<file path="src/rtl/clk_div_pkg.sv">
// Shared types and helpers for the runtime clock-divider controller.
//   ctrl_state_t : request-handling FSM states
//   MIN_RATIO    : smallest ratio the divider accepts
//   rr_pick      : round-robin winner search starting at a pointer
package clk_div_pkg;

  typedef enum logic [1:0] {IDLE, ARB, PEND} ctrl_state_t;

  localparam int unsigned MIN_RATIO = 2;
  // Upper bound on client count handled by rr_pick.
  localparam int unsigned MAX_REQ   = 32;

  // Returns the first asserted request at or after ptr, wrapping at n.
  // If nothing is asserted the pointer itself comes back; callers gate on |req.
  function automatic int unsigned rr_pick(input logic [MAX_REQ-1:0] req,
                                          input int unsigned        ptr,
                                          input int unsigned        n);
    int unsigned w;
    int unsigned idx;
    logic        found;
    w     = ptr;
    found = 1'b0;
    for (int unsigned i = 0; i < MAX_REQ; i++) begin
      idx = ptr + i;
      if (idx >= n) idx = idx - n;
      if (i < n && !found && |(req & (MAX_REQ'(1) << idx))) begin
        w     = idx;
        found = 1'b1;
      end
    end
    return w;
  endfunction

endpackage

</file>
<file path="src/rtl/clk_div_prog.sv">
// Programmable integer clock divider. Owns the period counter, the current
// ratio and the duty rule (high while cnt < ratio/2).
//   i_clk, i_rst : source clock, synchronous active-high reset
//   ratio        : ratio to adopt at the next wrap when load is high
//   load         : apply ratio at the next wrap
//   gate         : sampled at o_tick; 1 holds o_clk low for the next period
//   o_clk        : divided clock (flop output)
//   o_tick       : last source cycle of each output period
//   cnt          : period counter
//   o_ratio      : ratio currently in effect
module clk_div_prog
  import clk_div_pkg::*;
#(
  parameter int unsigned RATIO_W       = 8,
  parameter int unsigned DEFAULT_RATIO = 9
) (
  input  logic               i_clk,
  input  logic               i_rst,
  input  logic [RATIO_W-1:0] ratio,
  input  logic               load,
  input  logic               gate,
  output logic               o_clk,
  output logic               o_tick,
  output logic [RATIO_W-1:0] cnt,
  output logic [RATIO_W-1:0] o_ratio
);

  logic [RATIO_W-1:0] cnt_q, cnt_d, ratio_q, ratio_d;
  logic               clk_q, clk_d, gated_q, gated_d;

  assign o_tick  = (cnt_q == ratio_q - 1'b1);
  assign o_clk   = clk_q;
  assign cnt     = cnt_q;
  assign o_ratio = ratio_q;

  always_comb begin
    cnt_d   = o_tick ? '0 : cnt_q + 1'b1;
    ratio_d = (load && o_tick) ? ratio : ratio_q;
    gated_d = o_tick ? gate : gated_q;
    // Computed from next-state values so the flop lines up with cnt_q.
    clk_d   = !gated_d && (cnt_d < (ratio_d >> 1));
  end

  always_ff @(posedge i_clk) begin
    if (i_rst) begin
      cnt_q   <= '0;
      ratio_q <= RATIO_W'(DEFAULT_RATIO);
      clk_q   <= 1'b1;
      gated_q <= 1'b0;
    end else begin
      cnt_q   <= cnt_d;
      ratio_q <= ratio_d;
      clk_q   <= clk_d;
      gated_q <= gated_d;
    end
  end

endmodule

</file>
<file path="src/rtl/clk_div_ctrl.sv">
// Runtime controller for the integer clock divider. Round-robin arbitrates
// ratio-change requests and applies the winner only at a period boundary.
// Optional macro CLK_DIV_CTRL_GATE_EN adds i_gate (period suppression).
//   i_clk, i_rst : source clock, synchronous active-high reset
//   i_req        : per-client request, held until o_gnt
//   i_ratio      : client k ratio at [k*RATIO_W +: RATIO_W]
//   i_gate       : (macro only) suppress next o_clk period when high at o_tick
//   o_gnt        : one-hot completion pulse
//   o_err        : rejected-request flag, coincident with o_gnt
//   o_busy       : request in progress
//   o_ratio      : ratio driving o_clk
//   o_tick       : last source cycle of each o_clk period
//   o_clk        : divided clock
module clk_div_ctrl
  import clk_div_pkg::*;
#(
  parameter int unsigned N_REQ         = 2,
  parameter int unsigned RATIO_W       = 8,
  parameter int unsigned DEFAULT_RATIO = 9
) (
  input  logic                     i_clk,
  input  logic                     i_rst,
  input  logic [N_REQ-1:0]         i_req,
  input  logic [N_REQ*RATIO_W-1:0] i_ratio,
`ifdef CLK_DIV_CTRL_GATE_EN
  input  logic                     i_gate,
`endif
  output logic [N_REQ-1:0]         o_gnt,
  output logic                     o_err,
  output logic                     o_busy,
  output logic [RATIO_W-1:0]       o_ratio,
  output logic                     o_tick,
  output logic                     o_clk
);

  localparam int unsigned PTR_W = (N_REQ > 1) ? $clog2(N_REQ) : 1;

  ctrl_state_t        state_q, state_d;
  logic [PTR_W-1:0]   ptr_q, ptr_d, idx_q, idx_d, win;
  logic [RATIO_W-1:0] lat_q, lat_d, win_ratio, cnt;
  logic [N_REQ-1:0]   gnt_q, gnt_d;
  logic               err_q, err_d, last, gate;

`ifdef CLK_DIV_CTRL_GATE_EN
  assign gate = i_gate;
`else
  assign gate = 1'b0;
`endif

  clk_div_prog #(
    .RATIO_W      (RATIO_W),
    .DEFAULT_RATIO(DEFAULT_RATIO)
  ) u_prog (
    .i_clk  (i_clk),
    .i_rst  (i_rst),
    .ratio  (lat_q),
    .load   (state_q == PEND),
    .gate   (gate),
    .o_clk  (o_clk),
    .o_tick (o_tick),
    .cnt    (cnt),
    .o_ratio(o_ratio)
  );

  // Last cycle of the period, taken from the counter: the same instant the
  // divider adopts lat_q while we sit in PEND.
  assign last   = (cnt == o_ratio - 1'b1);
  assign o_gnt  = gnt_q;
  assign o_err  = err_q;
  assign o_busy = (state_q != IDLE);

  always_comb begin
    state_d   = state_q;
    ptr_d     = ptr_q;
    idx_d     = idx_q;
    lat_d     = lat_q;
    gnt_d     = '0;
    err_d     = 1'b0;
    win       = PTR_W'(rr_pick(MAX_REQ'(i_req), 32'(ptr_q), N_REQ));
    win_ratio = i_ratio[win*RATIO_W +: RATIO_W];
    unique case (state_q)
      // The client granted this cycle still holds i_req; mask it so it is
      // not re-arbitrated.
      IDLE: if (|(i_req & ~gnt_q)) state_d = ARB;
      ARB: begin
        if (|i_req) begin
          idx_d = win;
          lat_d = win_ratio;
          ptr_d = (win == PTR_W'(N_REQ - 1)) ? '0 : win + 1'b1;
          if (win_ratio < RATIO_W'(MIN_RATIO)) begin
            gnt_d[win] = 1'b1;
            err_d      = 1'b1;
            state_d    = IDLE;
          end else begin
            state_d = PEND;
          end
        end else begin
          state_d = IDLE;
        end
      end
      PEND: begin
        if (last) begin
          gnt_d[idx_q] = 1'b1;
          state_d      = IDLE;
        end
      end
      default: state_d = IDLE;
    endcase
  end

  always_ff @(posedge i_clk) begin
    if (i_rst) begin
      state_q <= IDLE;
      ptr_q   <= '0;
      idx_q   <= '0;
      lat_q   <= RATIO_W'(DEFAULT_RATIO);
      gnt_q   <= '0;
      err_q   <= 1'b0;
    end else begin
      state_q <= state_d;
      ptr_q   <= ptr_d;
      idx_q   <= idx_d;
      lat_q   <= lat_d;
      gnt_q   <= gnt_d;
      err_q   <= err_d;
    end
  end

endmodule

</file>
<file path="config.mk">
export PLATFORM = ihp-sg13g2
export DESIGN_NAME = clk_div_ctrl
export DESIGN_NICKNAME = d
export VERILOG_FILES = /design/src/rtl/clk_div_pkg.sv /design/src/rtl/clk_div_prog.sv /design/src/rtl/clk_div_ctrl.sv
export SDC_FILE = /design/constraint.sdc
export NUM_CORES = 1
export LEC_CHECK = 0
export ABC_CLOCK_PERIOD_IN_PS = 2000
export BUFFER_PORTS_ARGS = -buffer_cell sg13g2_buf_2
export CORE_ASPECT_RATIO = 0.75
export CORE_MARGIN = 20
export CORE_UTILIZATION = 45
export DETAILED_ROUTE_END_ITERATION = 8
export SLEW_MARGIN = 20
export SYNTH_ARGS = -nofsm -noshare
export SYNTH_HDL_FRONTEND = slang
export SYNTH_HIERARCHICAL = 1
export SYNTH_SLANG_ARGS = --single-unit
</file>
<file path="constraint.sdc">
create_clock -name i_clk -period 2 [get_ports i_clk]
set_input_delay 0.2 -clock i_clk [delete_from_list [all_inputs] [get_ports i_clk]]
set_output_delay 0.2 -clock i_clk [all_outputs]
set_load 0.02 [all_outputs]
</file>
### Yosys cells after proc, flatten, opt, wreduce, memory -nomap -nowiden

Index checks and enable logic that the tools add are counted.

| word-level totals | value |
|---|---|
| bits in registers | 33 |
| input port bits | 20 |
| word-level logic and storage cells | 78 |
| output and inout port bits | 14 |

| cells by class | value |
|---|---|
| reduce and logical (&&, ||, !) cells | 16 |
| add/subtract/negate cells | 6 |
| shift operators | 3 |
| mux-type cells | 23 |
| bitwise operators | 6 |
| magnitude comparators | 8 |
| eq/ne operators | 5 |

Operators with widths:

| kind | count |
|---|---|
| bitwise AND 2 x 32 -> 32 bit | 2 |
| two-way mux 32 bit | 2 |
| OR reduction 32 bit | 2 |
| << shifter 1 x 32 -> 32 bit (first input constant) | 2 |
| two-way mux 8 bit | 2 |
| variable part select 16 x 5 -> 8 bit | 1 |
| two-way mux 2 bit | 7 |
| adder 8 x 1 -> 8 bit (second input constant) | 1 |
| equality test 8 bit | 1 |
| less-than comparator 8 x 2 -> 1 bit (second input constant) | 1 |
| less-than comparator 8 x 7 -> 1 bit | 1 |
| two-way mux 1 bit | 8 |
| subtractor 8 x 1 -> 8 bit (second input constant) | 1 |
| one-hot mux 2 bit (3 select lines) | 1 |
| logical AND 1 bit | 5 |
| less-than comparator 1 x 2 -> 1 bit (second input constant) | 2 |
| != test 2 bit (second input constant) | 2 |
| one-hot mux 2 bit (2 select lines) | 1 |
| AND reduction 2 bit | 2 |
| OR reduction 2 bit | 2 |
| OR reduction 3 bit | 1 |
| subtractor 1 x 2 -> 3 bit (second input constant) | 1 |
| subtractor 2 x 2 -> 3 bit (second input constant) | 1 |
| adder 1 x 1 -> 2 bit (second input constant) | 1 |
| other kinds (13) | 17 |

### Longest topological paths before layout

Gate-level depths: netlist of run 1.

| logic depth | value |
|---|---|
| depth in word-level cells | 16 |
| gate-level depth with buffers | 10 |
| depth with buffers taken out | 8 |

### Modules after synthesis

The synthesis of run 1 kept the hierarchy.

By module, submodules not included:

| module | cells an instance | area each (um^2) | times used | seq. area each (um^2) |
|---|---|---|---|---|
| clk_div_prog | 172 | 2,483.8 | 1 | 881.8 |
| clk_div_ctrl | 125 | 1,881.5 | 1 | 734.8 |

### Worst setup path before layout of run 1

Ideal clock, no wire load.

| timing path | value |
|---|---|
| kind | reg2reg |
| start | reg u_prog.ratio_q[2], in the netlist u_prog/o_ratio[2] |
| end | reg u_prog.cnt_q[4], in the netlist u_prog/cnt[4] |
| required time | 1.877 ns |
| data arrival time | 1.635 ns |
| stages on the path, launching flop included | 11 |
| buffers on the path | 3 |
| path slack | 0.242 ns |
| path through | dfrbpq_1 -> buf_8 -> or4_1 -> nor4_2 -> a221oi_1 -> or3_1 -> buf_1 -> nor2_1 -> or2_1 -> buf_1 -> nor2_1 |

| on the way | value |
|---|---|
| cells in the longest elaborated chain, start to end | 3 |

Ends and longest elaborated chain:

| element | line | source |
|---|---|---|
| from (decl) | clk_div_prog.sv:28 | `logic [RATIO_W-1:0] cnt_q, cnt_d, ratio_q, ratio_d;` |
| from (signal assigned) | clk_div_prog.sv:47 | `ratio_q <= RATIO_W'(DEFAULT_RATIO);` |
| from (signal assigned) | clk_div_prog.sv:52 | `ratio_q <= ratio_d;` |
| subtractor 8 x 1 -> 8 bit | clk_div_prog.sv:31 | `assign o_tick = (cnt_q == ratio_q - 1'b1);` |
| equality test 8 bit | clk_div_prog.sv:31 |  |
| net o_tick | clk_div_ctrl.sv:32 | `output logic o_tick,` |
| two-way mux 8 bit | clk_div_prog.sv:37 | `cnt_d = o_tick ? '0 : cnt_q + 1'b1;` |
| to (signal assigned) | clk_div_prog.sv:51 | `cnt_q <= cnt_d;` |
| to (decl) | clk_div_prog.sv:28 |  |

The timed path passes the listed nets, and every way through them passes these cells.
A chain may end at the register's enable or synchronous reset.

### Worst setup path after layout of run 1

| timing path | value |
|---|---|
| start | reg u_prog.ratio_q[3], in the netlist u_prog/o_ratio[3] |
| end | out o_tick |

| on the way | value |
|---|---|
| cells in the longest elaborated chain, start to end | 2 |

Ends and longest elaborated chain:

| element | line |
|---|---|
| subtractor 8 x 1 -> 8 bit | clk_div_prog.sv:31 |
| equality test 8 bit | clk_div_prog.sv:31 |
| to (decl) | clk_div_ctrl.sv:32 |

No other way between the ends.

==> metrics.cfg, run 1 <==
[floorplan]
start_util = 0.485
die-height_um = 125
ios = 34
core_um2 = 8990
rows = 21
die_area_um2 = 19300
taps = 0
die_x_um = 154

[global_routing]
grt_pass1_wl_um = 14300
grt-ovfl-total = 0
antenna_found_initial = 0
grt_pass1_vias = 2332
grtUsageTotal = 0.0645
grt_max_degree = 9

[detailed_routing]
ant_nets = 0
drt-initial-drc-count = 135
drc = 0
post_drt_via_cell_ratio = 5.79
drt_pre_antenna_iters = 4
vias = 2283
avgRoutedWirePerCell_um = 22.5
wirelength_um = 8850

[power_and_ir_drop]
p_per_area_nw_per_um2 = 273
max-vdd-ir-drop_mv = 2.60
p_comb_frac = 0.096
finalPower_w = 0.00141
p_sw_frac = 0.187
p_sw_w = 0.000264
sequentialPowerShare = 0.654
intPower_w = 0.00115
power.share.clock = 0.250
p_leak_nw = 253

[worst_setup_path]
path_max_fanout = 8
crit_path_cell_trace = buf_2 -> or4_1 -> nor3_1 -> o21ai_1 -> and2_1 -> buf_1 -> nor2_2 -> buf_2
max_stage_delay_ps = 240
arrival_ps = 1670
cp-end-kind = primary output
worstPathRequired_ps = 1800
setup.worst_path.start_class = flop
path_class = flop to primary output
cpMaxStageDelayCell = or4_1
worst_path_most_repeated_cell = buf_2

[synth]
synth_area_um2 = 4370
synth_cell_types = 35
ys_warn_count = 4
ys_seq_elements = 33
synthCells = 297
synth.avg_cell_area_um2 = 14.7
seq_area_frac_synth = 0.370

[place]
place.gp.congestion = 0.495
hpwl_um = 6950
portBuffers = 33

[layout]
drive_gt1_frac = 0.142
final_nets = 409
syn_to_final_growth_pct = 18.3
diodes = 0

[timing]
drv_slew = 0
min_period_ps = 1870
tns_ps = 0
drv_fanout = 0
post-route-period-util = 0.933
fmax_mhz = 536
slew_headroom = 0.882
finalHoldViolCount = 0
worst_pin_slew_ps = 295
finalSetupViolCount = 0
fin_worst_skew_ps = 4.86

[clocking]
clk_latency_ps = 230
cts_sinks = 33
cts_buffers = 9
cts_tree = built
cts_root_buf = buf_4
htree_num_levels = 3
clk_pin_slew_ps = 40
clk_path_buf_depth = 2

[worst_hold_path]
hold_class = input pin to flop

[job]
max-cap-violations = 0

[run_status]
outcome = complete, no violations

## sequential cells by signal, indices dropped and copies added (netlist names)
name	count
u_prog/o_clk	1
u_prog/gated_q	1
lat_q	8
idx_q	1
u_prog/cnt	8
u_prog/o_ratio	8
o_gnt	2
o_err	1
state_q	2
ptr_q	1
## layout make-up
type | count | area [um^2]
Clock buffer | 9 | 131
Clock inverter | 7 | 38.1
Fill cell | 540 | 3830
Inverter | 14 | 76.2
Multi-Input combinational cell | 234 | 2530
Sequential cell | 33 | 1620
Tie cell | 36 | 261
Timing Repair Buffer | 61 | 515
## cell usage in the layout (no fill, tap or decap), drive strengths merged, types with 2 or more instances in the layout
cell,n
nor2,36
or2,12
and2,6
nand3,9
xor2,10
or3,2
nand2b,9
or4,2
o21ai,11
mux2,24
xnor2,7
a22oi,4
tiehi,33
tielo,3
nand2,16
a221oi,4
nor3,22
a21oi,14
nand4,8
nor2b,16
inv,21
buf,70
dfrbpq,33
nor4,18
## what timing repair did
action | 4_1_cts | 5_1_grt
hold buffers | 0 | 0
endpoints found under the setup margin | 1 | 2
setup buffers | 0 | 1
pin swaps | 0 | 2
gates cloned | 0 | 0
gates resized for setup | 1 | 3
## critical path: cells and delay by family, from the launching register on
kind,cells,cell delay [ps]
DFF,1,180
and+or+nand+nor,4,730
buffers and inverters,3,400
AOI/OAI and AO/OA,1,140
## power groups by stage
stage | Sequential, W | Clock, W | Combinational, W
after floorplan | 0.000930 | 0 | 0.0000942
after global placement | 0.000935 | 0 | 0.000132
after detailed placement | 0.000935 | 0 | 0.000134
after CTS | 0.000924 | 0.000364 | 0.000134
after global routing | 0.000925 | 0.000397 | 0.000151
final | 0.000924 | 0.000353 | 0.000135
## per-stage QoR
step / hold WS (ps) / std cells / utilization / setup slack (ps) / cell area (um^2)
after floorplan: 259 / 330 / - / 242 / 4600
after global placement: 295 / 377 / 0.554 / 210 / 4980
after detailed placement: 295 / 377 / 0.554 / 134 / 4980
after CTS: 148 / 393 / 0.573 / 42.5 / 5150
after global routing: 142 / 394 / 0.574 / -3.71 / 5160
final: 153 / 394 / 0.574 / 134 / 5160
## kinds of logic after synthesis
family	count (synthesis)	synth area share
xor gates and xnor gates	17	0.0565
muxes	24	0.0998
and+or+nand+nor	159	0.342
buffers and inverters	27	0.0474
other	3	0.00499
DFF	33	0.370
AOI/OAI and AO/OA	34	0.0794
## cell usage after synthesis
| cell | instances | share of area |
|---|---|---|
| buf_8 | 1 | 0.0054 |
| and4_1 | 1 | 0.0033 |
| xor2_1 | 10 | 0.033 |
| inv_1 | 14 | 0.017 |
| a21o_1 | 1 | 0.0029 |
| a21oi_2 | 1 | 0.0033 |
| a221oi_1 | 4 | 0.013 |
| buf_4 | 2 | 0.0067 |
| buf_2 | 3 | 0.0062 |
| nor2b_1 | 16 | 0.033 |
| o21ai_1 | 11 | 0.023 |
| tielo | 1 | 0.0017 |
| nor3_1 | 21 | 0.044 |
| nand2b_1 | 9 | 0.019 |
| or4_1 | 2 | 0.0067 |
| and2_1 | 6 | 0.012 |
| nand3_1 | 9 | 0.019 |
| dfrbpq_1 | 33 | 0.37 |
| nand2_2 | 1 | 0.0025 |
| nand4_1 | 8 | 0.020 |
| tiehi | 2 | 0.0033 |
| nor3_2 | 1 | 0.0037 |
| nor4_1 | 13 | 0.032 |
| or3_1 | 2 | 0.0058 |
| a21oi_1 | 13 | 0.027 |
| nor4_2 | 5 | 0.025 |
| a22oi_1 | 4 | 0.0099 |
| mux2_1 | 24 | 0.10 |
| and3_1 | 1 | 0.0029 |
| buf_1 | 7 | 0.012 |
| xnor2_1 | 7 | 0.023 |
| nand2_1 | 15 | 0.025 |
| nor2_1 | 36 | 0.060 |
| or2_1 | 12 | 0.025 |
| nand3b_1 | 1 | 0.0029 |
## routing by layer
layer	up-vias	wire (um)	track usage
Metal3	53	4090	0.107
Metal2	1010	4570	0.157
Metal4	2	176	0
Metal1	1218	-	-
Metal5	-	13	0
## worst paths after layout
check / startpoint / end / slack (ps) / depth (start not counted)
setup / recovery: u_prog/o_ratio[3] / o_tick / 130 / 8
hold / removal: i_rst / u_prog/o_ratio[1] / 150 / 2
setup reg to reg: u_prog/o_ratio[3] / u_prog/o_clk / 140 / 10
hold reg to reg: idx_q / o_gnt[0] / 310 / 1
No activity file was read; power rests on OpenSTA's default activity.
==> inputs of run 2 (changes only) <==
Settings changed: BUFFER_PORTS_ARGS -buffer_cell sg13g2_buf_2 to not set, DONT_BUFFER_PORTS set to 1.
==> run 2 against run 1 <==
  * Global-route usage shrank 0.19 points
  * Clock skew shrank 1.2 ps
  * Routed wire length shrank 5.6%
  * Combinational power shrank 18%
  * Sequential cell count is the same
  * Sequential power is essentially flat
  * Die area is the same
  * Critical path type unchanged
  * Critical endpoint unchanged
  * Largest cell class unchanged
  * Highest routed layer is now Metal4
==> metrics.cfg, run 2 (synthesis results as in run 1) <==
[run_status]
outcome = complete, no violations

[layout]
final_common_cell = nor2_1
fill_cells = 538
design_area_um2 = 4840
final_cell_mix = nor2_1, tiehi, dfrbpq_1, mux2_1, buf_1
diodes = 0
regArea_um2 = 1620
final_nets = 374
drive_gt1_frac = 0.0585
syn_to_final_growth_pct = 11.0
multi_input_area_um2 = 2520

[floorplan]
taps = 0
start_util = 0.485
die_area_um2 = 19300
core_um2 = 8990
die_x_um = 154
die-height_um = 125
ios = 34
rows = 21

[place]
place.gp.congestion = 0.486
hpwl_um = 6630
place_area_um2 = 4660
portBuffers = 0
dp_slack_ps = 183

[worst_setup_path]
path_class = flop to primary output
arrival_ps = 1660
worstPathRequired_ps = 1800
setup.worst_path.start_class = flop
cp-end-kind = primary output
path_max_fanout = 7

[global_routing]
grt_pass1_wl_um = 13900
grtUsageTotal = 0.0626
grt_max_degree = 29
grt_pass1_vias = 2290
antenna_found_initial = 0
grt-ovfl-total = 0

[clocking]
ctsResizeCount = 0
cts_setup_buffers = 0
htree_num_levels = 3
clk_latency_ps = 220
clk_pin_slew_ps = 40
cts_sinks = 33
clk_path_buf_depth = 2
cts_buffers = 9
cts_tree = built
cts_root_buf = buf_4
cts_hold_buffers = 0

[detailed_routing]
wirelength_um = 8360
vias = 2189
drt_pre_antenna_iters = 4
avgRoutedWirePerCell_um = 23.3
drc = 0
ant_nets = 0
post_drt_via_cell_ratio = 6.10
drt-initial-drc-count = 110

[power_and_ir_drop]
max-vdd-ir-drop_mv = 3.49
p_leak_nw = 272
p_per_area_nw_per_um2 = 285

[timing]
min_period_ps = 1860
fin_worst_skew_ps = 3.69
finalSetupViolCount = 0
worst_pin_slew_ps = 336
timing.final.ws_setup_ps = 140
tns_ps = 0
grt_setup_unrepaired = no
slew_headroom = 0.866
fmax_mhz = 538
drv_fanout = 0
post-route-period-util = 0.930
drv_slew = 0
finalHoldViolCount = 0

[worst_hold_path]
hold_class = input pin to flop

[job]
max-cap-violations = 0

==> run 2: cell type report <==
class / count / area share
clock buffer: 9 / 0.0270
clock inverter: 7 / 0.00787
inverter: 14 / 0.0157
multi-input combinational: 234 / 0.521
sequential: 33 / 0.334
tie: 36 / 0.0539
timing repair buffer: 26 / 0.0408
==> run 2: worst paths after layout <==
path | startpoint | endpoint | slack [ps] | cells past startpoint
hold reg to reg | ptr_q | ptr_q | 310 | 2
setup / recovery | u_prog/o_ratio[0] | o_tick | 140 | 8
setup reg to reg | u_prog/o_ratio[0] | u_prog/o_clk | 180 | 9
hold / removal | i_rst | state_q[1] | 30 | 1
==> run 2: worst max-delay path: stages (launching register included) <==
cell and delay (ps):
dfrbpq_1 270, buf_4 180, inv_1 40, nor4_1 170, nor3_1 110, or3_2 240
buf_1 120, nor2_1 150, buf_2 160
==> run 2: stage by stage <==
stage | utilization | hold WS [ps] | cells | power (W)
after floorplan | - | 259 | 330 | 0.00102
after global placement | 0.519 | 271 | 343 | 0.00104
after detailed placement | 0.519 | 275 | 343 | 0.00104
after CTS | 0.538 | 34.4 | 359 | 0.00139
after global routing | 0.539 | 15.7 | 359 | 0.00143
final | 0.539 | 32.3 | 359 | 0.00138
==> run 2: routing by layer <==
layer   GRT usage  wire (um)  vias up
Metal1          -          -     1153
Metal2      0.147       4210      995
Metal4          0        158        0
Metal3      0.108       3990       41
Metal5          0          0        -
==> run 2: power by group <==
group          internal [W]  switching (W)
Clock              0.000175       0.000169
Combinational     0.0000502      0.0000609
Sequential         0.000910      0.0000145
Total               0.00114       0.000244
==> inputs of run 3 (changes only) <==
Settings changed: GPL_TIMING_DRIVEN set to 0.
==> run 3 against run 2 <==
  * First-iteration DRC count grew 30%
  * Final cell count increased by 5.0%
  * Critical endpoint is now u_prog/o_clk
  * Cell area rose by 7.1%
  * Clock power increased by 2%
  * Sequential share of layout area decreased by 2.1 points
  * Clock skew up 2.9 ps
  * Clock-buffer cell count unchanged
  * Critical path depth grew 5
  * Critical path type is now flop to flop
  * Combinational power increased by 13%
==> metrics.cfg, run 3 (synthesis results as in run 1) <==
[worst_setup_path]
regToRegSetupSlack_ps = 60
max_stage_delay_ps = 260
cp-end-kind = flop
critPathBufInv = 5
critPathTopFamily = simple AND/OR/NAND/NOR gates
worstRegToRegCells = 13
setup.worst_path.start_class = flop
worstPathRequired_ps = 2100
arrival_ps = 2040
cpMaxStageDelayCell = dfrbpq_2
crit_path_cell_trace = buf_8 -> buf_16 -> or4_1 -> nor4_2 -> a221oi_1 -> nor3_2 -> buf_8 -> nand3_1 -> buf_4 -> buf_16 -> a221oi_1 -> nor4_1 -> a21oi_1
startpoint = u_prog/o_ratio[2]
rr_startpoint = u_prog/o_ratio[2]
path_class = flop to flop
timing.rr.end = u_prog/o_clk
path_max_fanout = 8

[place]
place.gp.congestion = 0.486
hpwl_um = 6870
portBuffers = 0
place_area_um2 = 4760
dp_slack_ps = -363

[timing]
min_period_ps = 1940
fin_worst_skew_ps = 6.56
post-route-period-util = 0.970
finalSetupViolCount = 0
fmax_mhz = 515
drv_fanout = 0
worst_pin_slew_ps = 241
finalHoldViolCount = 0
grt_setup_unrepaired = yes
timing.hold.ws_ps = 27.8
slew_headroom = 0.904
drv_slew = 0
timing.final.ws_setup_ps = 59.5

[power_and_ir_drop]
p_leak_nw = 262
p_per_area_nw_per_um2 = 269
max-vdd-ir-drop_mv = 2.78

[layout]
final_nets = 392
drive_gt1_frac = 0.119
final_common_cell = nor2_1
final_cell_mix = nor2_1, tiehi, dfrbpq_1, buf_1, mux2_1
fill_cells = 502
diodes = 0
syn_to_final_growth_pct = 18.9
final_util = 0.577
design_area_um2 = 5190

[clocking]
htree_num_levels = 3
cts_buffers = 9
clk_pin_slew_ps = 40
cts_hold_buffers = 0
clk_path_buf_depth = 2
clk_latency_ps = 230
cts_tree = built
cts_root_buf = buf_4
cts_sinks = 33

[detailed_routing]
ant_nets = 0
post_drt_via_cell_ratio = 5.96
drc = 0
vias = 2248
drt_pre_antenna_iters = 4
wirelength_um = 9090
drt-initial-drc-count = 143
avgRoutedWirePerCell_um = 24.1

[floorplan]
rows = 21
die-height_um = 125
start_util = 0.485
ios = 34
core_um2 = 8990
taps = 0
die_area_um2 = 19300
die_x_um = 154

[global_routing]
grt_pass1_wl_um = 14600
antenna_found_initial = 0
grtUsageTotal = 0.0665
grt_pass1_vias = 2349
grt_max_degree = 11
grt-ovfl-total = 0

[worst_hold_path]
hold_start = i_rst
holdPathEnd = lat_q[7]
hold_class = input pin to flop
holdPathStages = 1

[job]
max-cap-violations = 0

[run_status]
outcome = complete, no violations

==> run 3: cell types whose count changed in the layout (fill, tap and decap cells not counted), sizes merged <==
cell	change
buf	+18
==> run 3: layout make-up <==
| cell class | instances | area, um^2 | area share |
|---|---|---|---|
| multi-input combinational | 234 | 2560 | 0.493 |
| sequential | 33 | 1620 | 0.313 |
| clock buffer | 9 | 131 | 0.0252 |
| timing repair buffer | 33 | 386 | 0.0745 |
| inverter | 14 | 76.2 | 0.0147 |
| buffer | 11 | 116 | 0.0224 |
| clock inverter | 7 | 38.1 | 0.00734 |
| tie | 36 | 261 | 0.0503 |
==> run 3: through the flow <==
step | power (W) | setup TNS, ps | cells
after detailed placement | 0.00105 | -4220 | 351
final | 0.00140 | 0 | 377
after CTS | 0.00140 | 0 | 370
after floorplan | 0.00102 | 0 | 330
after global placement | 0.00105 | -893 | 330
after global routing | 0.00146 | -107 | 377
==> run 3: power breakdown <==
group / internal [W] / switching [W]
combinational: 0.0000540 / 0.0000706
sequential: 0.000910 / 0.0000129
clock: 0.000175 / 0.000174
total: 0.00114 / 0.000258
==> run 3: per-layer routing <==
metal,up-vias,wire length [um],track usage
Metal1,1181,-,-
Metal2,1029,4640,0.155
Metal3,38,4260,0.116
Metal4,0,199,0
Metal5,-,0,0
==> run 3: worst max-delay path by stage <==
stage | cells after the start | end | slack, ps
floorplan | 10 | u_prog/cnt[4] | 240
global placement | 10 | u_prog/cnt[5] | -120
detailed placement | 12 | u_prog/cnt[2] | -360
CTS | 13 | u_prog/o_clk | 20
global route | 12 | u_prog/o_clk | -60
finish | 13 | u_prog/o_clk | 60
==> run 3: what timing repair did <==
item / CTS / global route
setup buffers: 4 / 8
endpoints found under the hold margin: 0 / 0
endpoints found under the setup margin: 17 / 12
resized for setup: 17 / 14
pin swaps: 3 / 10
